<file path="config.mk">
export PLATFORM = ihp-sg13g2
export DESIGN_NAME = writeback_queue
export DESIGN_NICKNAME = d
export VERILOG_FILES = /design/src/rtl/writeback_queue.sv
export SDC_FILE = /design/constraint.sdc
export NUM_CORES = 1
export LEC_CHECK = 0
export BUFFER_PORTS_ARGS = -buffer_cell sg13g2_buf_2
export CAP_MARGIN = 30
export CORE_MARGIN = 24
export CORE_UTILIZATION = 46
export DETAILED_ROUTE_END_ITERATION = 10
export PLACE_DENSITY = 0.66
export SLEW_MARGIN = 20
export SYNTH_ARGS = -nofsm -noshare
export SYNTH_HDL_FRONTEND = slang
export SYNTH_SLANG_ARGS = --single-unit
export TNS_END_PERCENT = 10
</file>
<file path="constraint.sdc">
create_clock -name clk -period 1.23 [get_ports clk]
set_input_delay 0.0615 -clock clk [delete_from_list [all_inputs] [get_ports clk]]
set_output_delay 0.0615 -clock clk [all_outputs]
set_load 0.02 [all_outputs]
</file>
<file path="src/rtl/writeback_queue.sv">
// writeback_queue: in-order result buffer feeding the register file write port.
// Optional forwarding lookup of pending results enabled by macro WB_FORWARD_EN.
//
// Ports:
//   clk, rst_n              clock, async active-low reset
//   inValid/inReady         producer handshake; inReg/inData carry the result
//   drainEn                 register file write port available this cycle
//   regWrite/writeReg/Data  register file write port (head entry)
//   queryReg                forwarding lookup index
//   queryHit/queryData      youngest pending value for queryReg
//   count                   occupancy 0..DEPTH
module writeback_queue #(
    parameter int DEPTH  = 4,
    parameter int DATA_W = 64,
    parameter int ADDR_W = 5
) (
    input  logic                       clk,
    input  logic                       rst_n,
    input  logic                       inValid,
    output logic                       inReady,
    input  logic [ADDR_W-1:0]          inReg,
    input  logic [DATA_W-1:0]          inData,
    input  logic                       drainEn,
    output logic                       regWrite,
    output logic [ADDR_W-1:0]          writeReg,
    output logic [DATA_W-1:0]          writeData,
    input  logic [ADDR_W-1:0]          queryReg,
    output logic                       queryHit,
    output logic [DATA_W-1:0]          queryData,
    output logic [$clog2(DEPTH):0]     count
);

    localparam int PTR_W = $clog2(DEPTH);
    localparam int CNT_W = PTR_W + 1;

    logic [ADDR_W-1:0] regMem  [DEPTH];
    logic [DATA_W-1:0] dataMem [DEPTH];
    logic [PTR_W-1:0]  rdPtr;
    logic [PTR_W-1:0]  wrPtr;
    logic [CNT_W-1:0]  cnt;

    logic notEmpty;
    logic enq;
    logic deq;

    assign notEmpty = (cnt != '0);
    assign inReady  = (cnt < CNT_W'(DEPTH));
    // Register 0 results complete the handshake but are dropped.
    assign enq      = inValid && inReady && (inReg != '0);
    assign deq      = regWrite;
    assign count    = cnt;

    assign regWrite  = notEmpty && drainEn;
    assign writeReg  = notEmpty ? regMem[rdPtr]  : '0;
    assign writeData = notEmpty ? dataMem[rdPtr] : '0;

    // Storage is not reset; occupancy alone decides validity.
    always_ff @(posedge clk) begin
        if (enq) begin
            regMem[wrPtr]  <= inReg;
            dataMem[wrPtr] <= inData;
        end
    end

    always_ff @(posedge clk or negedge rst_n) begin
        if (!rst_n) begin
            rdPtr <= '0;
            wrPtr <= '0;
            cnt   <= '0;
        end else begin
            if (enq) begin
                wrPtr <= wrPtr + PTR_W'(1);
            end
            if (deq) begin
                rdPtr <= rdPtr + PTR_W'(1);
            end
            unique case ({enq, deq})
                2'b10:   cnt <= cnt + CNT_W'(1);
                2'b01:   cnt <= cnt - CNT_W'(1);
                default: cnt <= cnt;
            endcase
        end
    end

`ifdef WB_FORWARD_EN
    // Walk from oldest to youngest so the last match wins.
    always_comb begin
        logic [PTR_W-1:0] idx;
        queryHit  = 1'b0;
        queryData = '0;
        idx       = '0;
        for (int i = 0; i < DEPTH; i++) begin
            idx = rdPtr + PTR_W'(i);
            if ((CNT_W'(i) < cnt) && (queryReg != '0) &&
                (regMem[idx] == queryReg)) begin
                queryHit  = 1'b1;
                queryData = dataMem[idx];
            end
        end
    end
`else
    logic unusedQuery;
    assign unusedQuery = ^queryReg;
    assign queryHit    = 1'b0;
    assign queryData   = '0;
`endif

endmodule

</file>
==> results of run 1 <==
## layout by cell type (no fill, tap or decap), drive strengths merged
| master | count |
|---|---|
| mux2 | 277 |
| or3 | 1 |
| and2 | 1 |
| nor3 | 4 |
| nand4 | 1 |
| inv | 7 |
| nand2 | 4 |
| a22oi | 1 |
| xnor2 | 1 |
| nor2b | 69 |
| dlygate4sd3 | 66 |
| nor4 | 3 |
| buf | 309 |
| nor2 | 3 |
| tiehi | 276 |
| tielo | 65 |
| nand3 | 1 |
| a21oi | 2 |
| a21o | 1 |
| dfrbpq | 283 |
| mux4 | 69 |
| nand3b | 1 |
| xor2 | 3 |
| nand2b | 3 |
| o21ai | 5 |
## worst max-delay path by stage
stage / slack, ns / depth (start not counted) / to / from
2_1_floorplan: 0.09 / 8 / dataMem[0][25] / count[2]
3_3_place_gp: -0.03 / 7 / dataMem[2][46] / inReg[0]
3_5_place_dp: -0.05 / 7 / dataMem[2][12] / inReg[0]
4_1_cts: -0.05 / 5 / writeData[4] / rdPtr[0]
5_1_grt: -0.12 / 5 / writeData[4] / rdPtr[0]
6_report: -0.02 / 5 / writeData[50] / rdPtr[0]
## report_power, final
part	total [mW]	internal, mW	switching [mW]
clock	8.08	5.36	2.72
combinational	16.8	10.5	6.30
sequential	20.4	18.9	1.54
## state kept, by name, summed over array words and instances (netlist names)
signal   cells
wrPtr        2
rdPtr        2
regMem      20
count        3
dataMem    256
## tightest hold or removal path, stage by stage
cell and delay (ns):
buf_2 0.06, buf_1 0.10, mux2_1 0.12
## layout make-up
type | count | share of cell area [%]
inverters | 7 | 0.126
clock buffers | 50 | 6.52
repair buffers | 325 | 14.3
multi-input cells | 450 | 27.6
tie cells | 341 | 7.78
flip-flops and latches | 283 | 43.6
## timing repair
item,4_1_cts,5_1_grt
hold buffers,66,0
endpoints found under the hold margin,264,0
pin swaps,1,0
setup endpoints to repair,83,170
setup buffers,7,3
resized for setup,59,37
## metal layers
metal | up-vias | share of wire (%)
Metal1 | 4208 | -
Metal2 | 3388 | 56
Metal3 | 19 | 44
Metal4 | 0 | 0.15
Metal5 | - | 0
## logic make-up (layout without fill, tap and decap cells)
group	count (synthesis)	after routing	share of synthesized area [%]
buf+inv	133	382	6.86
flops	283	283	57.2
xor+xnor	4	4	0.240
mux	346	346	31.7
simple gates	91	91	3.54
other cells	2	341	0.0599
compound gates	9	9	0.389
## metrics by stage
step	std cells	setup slack [ns]	hold WS [ns]	power (mW)
global route	1456	-0.116	0.0496	47.3
floorplan	1207	0.0869	0.159	30.9
CTS	1453	-0.0523	0.0452	44.8
detailed placement	1330	-0.0515	0.280	35.4
global placement	1330	-0.0258	0.279	35.1
finish	1456	-0.0188	0.0680	45.3
==> impl_results.md, run 1 <==
- Nets: 1531
- Tmin final: 1.25 ns
- Global routing Metal3 resource utilization: 11.8%
- Crit-path leading delay family: buffers and inverters
- Worst r2r src: count[2]
- Post-DP Area: 0.0277 mm2
- Busiest grt layer: Metal2
- Crit start category: register
- Outcome: finished with violations
- Register bit count reported by yosys: 283
- Antenna viol nets, final: 0
- CP required: 1.17 ns
- Sequential fraction of the synthesis area: 57.2%
- Bufs and invs on worst path: 3
- Die Width: 277 um
- Register Area: 0.0139 mm2
- Detailed Route WL: 43100 um
- Most used cell, CP: buf_16
- Grt ovf: 0
- Cell Rows: 60
- Failing checks: negative setup slack
- Antenna violations before repair: 0
- Pre-antenna DRT Iters: 4
- Worst vdd ir: 39300 uV
- Worst rel slew slack: 91.5%
- Netlist cell types: 32
- Count leader, synth: dfrbpq_1
- CP Class: register to output pin
- Metal2 GRT Util: 18.0%
- # diodes: 0
- Total negative slack: -0.0520 ns
- Largest net degree at the start of global routing: 9
- Remaining DRCs: 0
- Slew @ Worst Pin: 0.213 ns
- Final Worst Setup Slack: -0.0188 ns
- Fill cells: 2431
- Post-Layout Inst Area: 0.0318 mm2
- Tot GR Track Use: 7.29%
- Area grow syn2layout: 31.3%
- First-pass GRT wire length: 65500 um
- Slowest CP cell: mux4_1
- Vias in the first global route: 8873
- Worst path max stage delay: 0.26 ns
- Worst-path cell chain: buf_16 -> buf_16 -> mux4_1 -> nor2b_2 -> buf_8
- DRT Metal2 WL: 24100 um
- Worst Hold End: regMem[2][2]
- Worst Hold Depth: 3
- Post-synth top cells: 283 x dfrbpq_1, 265 x mux2_1, 80 x buf_1
- Max-cap violations: 0
- Vias post-DR: 7615
- RSZ-0062 raised after global routing: yes
- Crit Reg-Reg Endpoint: dataMem[0][55]
- CP Max Fanout: 8
- RD Place Congestion: 0.547
- Avg WL per Cell: 29.6 um
- CTS Buffer Depth: 3
- Area of the mapped netlist: 0.0242 mm2
- Metal3 routed wirelength: 19000 um
- Final hold vios: 0
- Die ar.: 0.0770 mm2
- Worst Min Path Start: inReg[2]
- Reg2reg path depth: 7
- WL Metal4: 64 um
- Die Ht: 277 um
- DR iter-0 viols: 199
- Clk sinks: 283
- Num CTS Buffers: 45
- Part of the cycle the worst path needs: 102%
- Buffers added on ports: 146
- CTS tree: done
- Final setup viols: 6
- Ratio of cells with drive above 1 in the final layout: 22.5%
- Root Buffer Master: buf_8
- Post-synth top area cell: dfrbpq_1
- Global Route Metal4 Usage: 0%
- Most used DFF post-synth: dfrbpq_1
- Max-fanout violation count: 0
- CP arrival: 1.19 ns
- Synthesis warning total: 1
- Worst Skew: 0.00579 ns
- R2R setup slack: 0.06 ns
- Mapped Cells: 868
- Vias/cell: 5.23
- Leakage power: 1550 nW
- H-tree depth: 3
- Worst-Skew Late Latency: 0.30 ns
- Core footprint: 0.0520 mm2
- Area of the multi-input gates: 0.00879 mm2
- Final core occ: 61.1%
- Pwr per Cell Area: 1420 mW/mm2
- Avg Cell Area, Syn: 27.9 um2
- Slew Limit Fails: 0
- TAP cells: 0
- FMAX: 801 MHz
- I/O Pins: 217
- Top-area cell type share of the netlist area: 57.2%
- Hold crit path type: input pin to register
- Clock transition at path regs: 0.03 ns
- Detailed placement HPWL: 32600 um
- Initial Util: 46.6%
- Critical Path End Type: output pin
- Top cells by area, synth: dfrbpq_1 57%, mux2_1 20%, mux4_1 11%, buf_8 2.7%, nor2b_1 2.6%
Power figures use the tool's default switching activity.
==> run 2: changes to the inputs <==
==> constraint.sdc (replaced) <==
create_clock -name clk -period 1.23 [get_ports clk]
set_input_delay 0.123 -clock clk [delete_from_list [all_inputs] [get_ports clk]]
set_output_delay 0.123 -clock clk [all_outputs]
set_load 0.02 [all_outputs]
==> impl_results.md, run 2 (synthesis results as in run 1) <==
- Post-Layout Inst Area: 0.0306 mm2
- Die ar.: 0.0770 mm2
- CP arrival: 1.16 ns
- Biggest register: dataMem
- Vias/cell: 5.32
- Critical Path End Type: output pin
- Post-DP Area: 0.0280 mm2
- Total negative slack: -1.01 ns
- Worst vdd ir: 20800 uV
- Max-cap violations: 0
- Remaining DRCs: 0
- Root Buffer Master: buf_8
- Final core occ: 58.8%
- FMAX: 782 MHz
- Num CTS Buffers: 45
- Clk pwr share: 18.3%
- Slew Limit Fails: 0
- Tot GR Track Use: 7.16%
- Worst rel slew slack: 89.4%
- Metal3 routed wirelength: 19200 um
- Buffers added on ports: 146
- Tmin final: 1.28 ns
- Die Ht: 277 um
- Leakage power: 1610 nW
- Non-filler cells, final: 1394
- Grt ovf: 0
- Seq pwr share: 46.2%
- Nets: 1469
- CTS Buffer Depth: 3
- RD Place Congestion: 0.546
- Avg WL per Cell: 30.5 um
- Register Area: 0.0139 mm2
- Slew @ Worst Pin: 0.265 ns
- Core footprint: 0.0520 mm2
- Largest net degree at the start of global routing: 9
- DR iter-0 viols: 215
- Area grow syn2layout: 26.2%
- Hold crit path type: input pin to register
- H-tree depth: 3
- Outcome: finished with violations
- Final hold vios: 0
- NetSw: 10.3 mW
- Detailed Route WL: 42500 um
- Pwr per Cell Area: 1450 mW/mm2
- Final setup viols: 43
- Fill cells: 2471
- Total power: 44.2 mW
- RSZ-0062 raised after global routing: yes
- Sw Ratio: 23.4%
- Ratio of cells with drive above 1 in the final layout: 22.3%
- Crit start category: register
- Pre-antenna DRT Iters: 4
- Die Width: 277 um
- CP Class: register to output pin
- Area of the multi-input gates: 0.00873 mm2
- Final Worst Setup Slack: -0.0490 ns
- Max-fanout violation count: 0
- Initial Util: 46.6%
- Most frequent cells in the layout: 280 x dfrbpq_1, 276 x tiehi, 265 x mux2_1
- I/O Pins: 217
- Clk sinks: 283
- Clock transition at path regs: 0.03 ns
- Antenna viol nets, final: 0
- Worst slack, placed: -0.0339 ns
- First-pass GRT wire length: 63800 um
- Failing checks: negative setup slack
- Placed cell count: 1331
- Fin Hold WS: 0.0320 ns
- CP required: 1.11 ns
- Vias post-DR: 7415
- Worst Hold Depth: 2
- Detailed placement HPWL: 32400 um
- TAP cells: 0
- Vias in the first global route: 8626
- Pint: 33.9 mW
- CTS tree: done
- Cell Rows: 60
- Worst Skew: 0.00620 ns
- Max reg flops: 256
- # diodes: 0
- Comb pwr share: 35.6%
- Commonest non-fill, non-tap cell in the layout: dfrbpq_1
- CP Max Fanout: 7
- DRT Metal2 WL: 23100 um
- Worst-Skew Late Latency: 0.30 ns
- Antenna violations before repair: 0
- Part of the cycle the worst path needs: 104%
- WL Metal4: 186 um
- Reg2reg path depth: 7
## run 2: cell count changes in the layout (fill, tap and decap cells not counted), sizes merged
cell         before  now
dlygate4sd3      66    1
buf             309  312
## run 2: worst paths after layout
kind | to | from | slack (ns)
worst min-delay path | dataMem[3][6] | inData[6] | 0.03
worst max-delay path | writeData[43] | rdPtr[0] | -0.05
min in group asynchronous | count[2] | rst_n | 0.07
worst max register to register | regMem[3][2] | count[2] | 0.03
worst min register to register | wrPtr[1] | wrPtr[1] | 0.31
max in group asynchronous | count[0] | rst_n | 1.13
## run 2: area by class of cell
class | instances | share of cell area, %
timing repair buffer | 263 | 11.1
tie | 341 | 8.09
sequential | 283 | 45.4
multi-input combinational | 450 | 28.6
inverter | 7 | 0.131
clock buffer | 50 | 6.78
## run 2: power groups by stage
stage	Combinational (mW)	Clock [mW]	Sequential, mW
2_1_floorplan	11.0	0	19.9
3_3_place_gp	15.0	0	20.5
3_5_place_dp	15.1	0	20.6
4_1_cts	15.9	8.18	20.5
5_1_grt	16.9	8.51	20.8
6_report	15.7	8.07	20.4
## run 2: what timing repair did
item                       CTS  global route
resized for setup           40             4
hold endpoints to repair     0             1
hold buffers                 0             1
setup endpoints to repair   70            92
setup buffers                5             7
pin swaps                    1             1
## run 2: critical path, stage by stage (launching register included)
cell and delay, ns:
dfrbpq_2 0.19, buf_8 0.11, buf_16 0.09, mux4_1 0.20
nor2b_2 0.15, buf_8 0.10
## run 2: metal layers
layer   part of all wire [%]  track usage (%)
Metal5                     0                0
Metal3                    45             11.9
Metal4                  0.44                0
Metal2                    54             17.2
==> run 3: changes to the inputs <==
--- a/config.mk
+++ b/config.mk
@@ -12,4 +12,5 @@
 export DETAILED_ROUTE_END_ITERATION = 10
 export PLACE_DENSITY = 0.66
+export SKIP_CTS_REPAIR_TIMING = 1
 export SLEW_MARGIN = 20
 export SYNTH_ARGS = -nofsm -noshare
==> constraint.sdc (replaced) <==
create_clock -name clk -period 1.23 [get_ports clk]
set_input_delay 0.0615 -clock clk [delete_from_list [all_inputs] [get_ports clk]]
set_output_delay 0.0615 -clock clk [all_outputs]
set_load 0.02 [all_outputs]
==> impl_results.md, run 3 (synthesis results as in run 1) <==
- Nets: 1529
- Most used cell, CP: buf_16
- Num CTS Buffers: 45
- Failing checks: negative setup slack
- Worst-Skew Late Latency: 0.30 ns
- Crit Reg-Reg Endpoint: dataMem[3][63]
- Fin Hold WS: 0.0197 ns
- Busiest grt layer: Metal2
- Total power: 45.5 mW
- Antenna viol nets, final: 0
- CTS tree: done
- Final Worst Setup Slack: -0.00818 ns
- Clk sinks: 283
- Worst Skew: 0.00608 ns
- CTS Buffer Depth: 3
- Worst vdd ir: 38500 uV
- Most frequent cells in the layout: 279 x dfrbpq_1, 276 x tiehi, 265 x mux2_1
- Metal2 GRT Util: 17.5%
- RSZ-0062 raised after global routing: yes
- Global Route Metal4 Usage: 0%
- Cell Rows: 60
- Total negative slack: -0.0326 ns
- Tot GR Track Use: 7.14%
- Commonest non-fill, non-tap cell in the layout: dfrbpq_1
- Metal3 routed wirelength: 19000 um
- Final core occ: 61.1%
- Worst r2r src: count[2]
- Core footprint: 0.0520 mm2
- Die Width: 277 um
- Vias in the first global route: 8565
- Fill cells: 2443
- Max-fanout violation count: 0
- Die ar.: 0.0770 mm2
- Remaining DRCs: 0
- DRT Metal2 WL: 24200 um
- Crit start category: register
- Hold crit path type: input pin to register
- Global routing Metal3 resource utilization: 11.6%
- Slowest CP cell: dfrbpq_2
- Avg WL per Cell: 29.7 um
- H-tree depth: 3
- Buffers added on ports: 146
- Slew @ Worst Pin: 0.215 ns
- Ratio of cells with drive above 1 in the final layout: 22.7%
- Detailed Route WL: 43200 um
- R2R setup slack: 0.08 ns
- Critical Path End Type: output pin
- Area grow syn2layout: 31.3%
- CP Class: register to output pin
- Area of the multi-input gates: 0.00880 mm2
- CP Max Fanout: 8
- Final hold vios: 0
- Root Buffer Master: buf_8
- Post-DP Area: 0.0277 mm2
- Pwr per Cell Area: 1430 mW/mm2
- Antenna violations before repair: 0
- RD Place Congestion: 0.547
- Post-Layout Inst Area: 0.0318 mm2
- Part of the cycle the worst path needs: 101%
- I/O Pins: 217
- Reg2reg path depth: 6
- Biggest register: dataMem
- # diodes: 0
- Worst Min Path Start: drainEn
- Register Area: 0.0139 mm2
- Worst rel slew slack: 91.4%
- Outcome: finished with violations
- Vias/cell: 5.23
- WL Metal4: 25 um
- Die Ht: 277 um
- Max-cap violations: 0
- FMAX: 808 MHz
- First-pass GRT wire length: 63800 um
- Detailed placement HPWL: 32600 um
- Worst Hold Depth: 3
- Grt ovf: 0
- Pre-antenna DRT Iters: 4
- Clock transition at path regs: 0.03 ns
- DR iter-0 viols: 197
- Tmin final: 1.24 ns
- Worst path max stage delay: 0.22 ns
- Worst Hold End: count[2]
- CP arrival: 1.18 ns
- Leakage power: 1550 nW
- Largest net degree at the start of global routing: 9
- Initial Util: 46.6%
- Slew Limit Fails: 0
- Vias post-DR: 7608
- Final setup viols: 8
- Worst-path cell chain: buf_16 -> buf_16 -> mux4_1 -> nor2b_2 -> buf_8
- Max reg flops: 256
- TAP cells: 0
- CP required: 1.17 ns
run 3: worst max-delay path by stage:
stage / start / slack (ns) / cells past startpoint / end
3_3_place_gp: inReg[0] / -0.03 / 7 / dataMem[2][46]
5_1_grt: rdPtr[0] / -0.11 / 5 / writeData[18]
2_1_floorplan: count[2] / 0.09 / 8 / dataMem[0][25]
3_5_place_dp: inReg[0] / -0.05 / 7 / dataMem[2][12]
6_report: rdPtr[0] / -0.008 / 5 / writeData[50]
4_1_cts: count[2] / -0.35 / 5 / writeData[52]
run 3: worst max-delay path: cells and delay by family (launching register included):
kind | cells | cell delay (ns)
muxes | 1 | 0.22
DFF | 1 | 0.22
and+or+nand+nor | 1 | 0.14
buffers and inverters | 3 | 0.28
run 3: per-layer routing:
layer   up-vias  share of wire [%]
Metal1     4207                  -
Metal2     3393                 56
Metal3        8                 44
Metal4        0              0.058
Metal5        -                  0
run 3: through the flow:
step / instances / setup slack (ns)
final: 1454 / -0.00818
after global routing: 1454 / -0.112
after CTS: 1380 / -0.353
after detailed placement: 1330 / -0.0515
after global placement: 1330 / -0.0258
after floorplan: 1207 / 0.0869
run 3: cell type report:
type,instances,share of cell area [%]
tie,341,7.78
sequential,283,43.6
timing repair buffer,323,14.3
clock buffer,50,6.51
multi-input combinational,450,27.7
inverter,7,0.125
run 3: report_power, final:
part,switching (mW),internal (mW),total [mW]
clock network,2.72,5.36,8.08
registers,1.55,18.9,20.4
logic,6.33,10.7,17.0
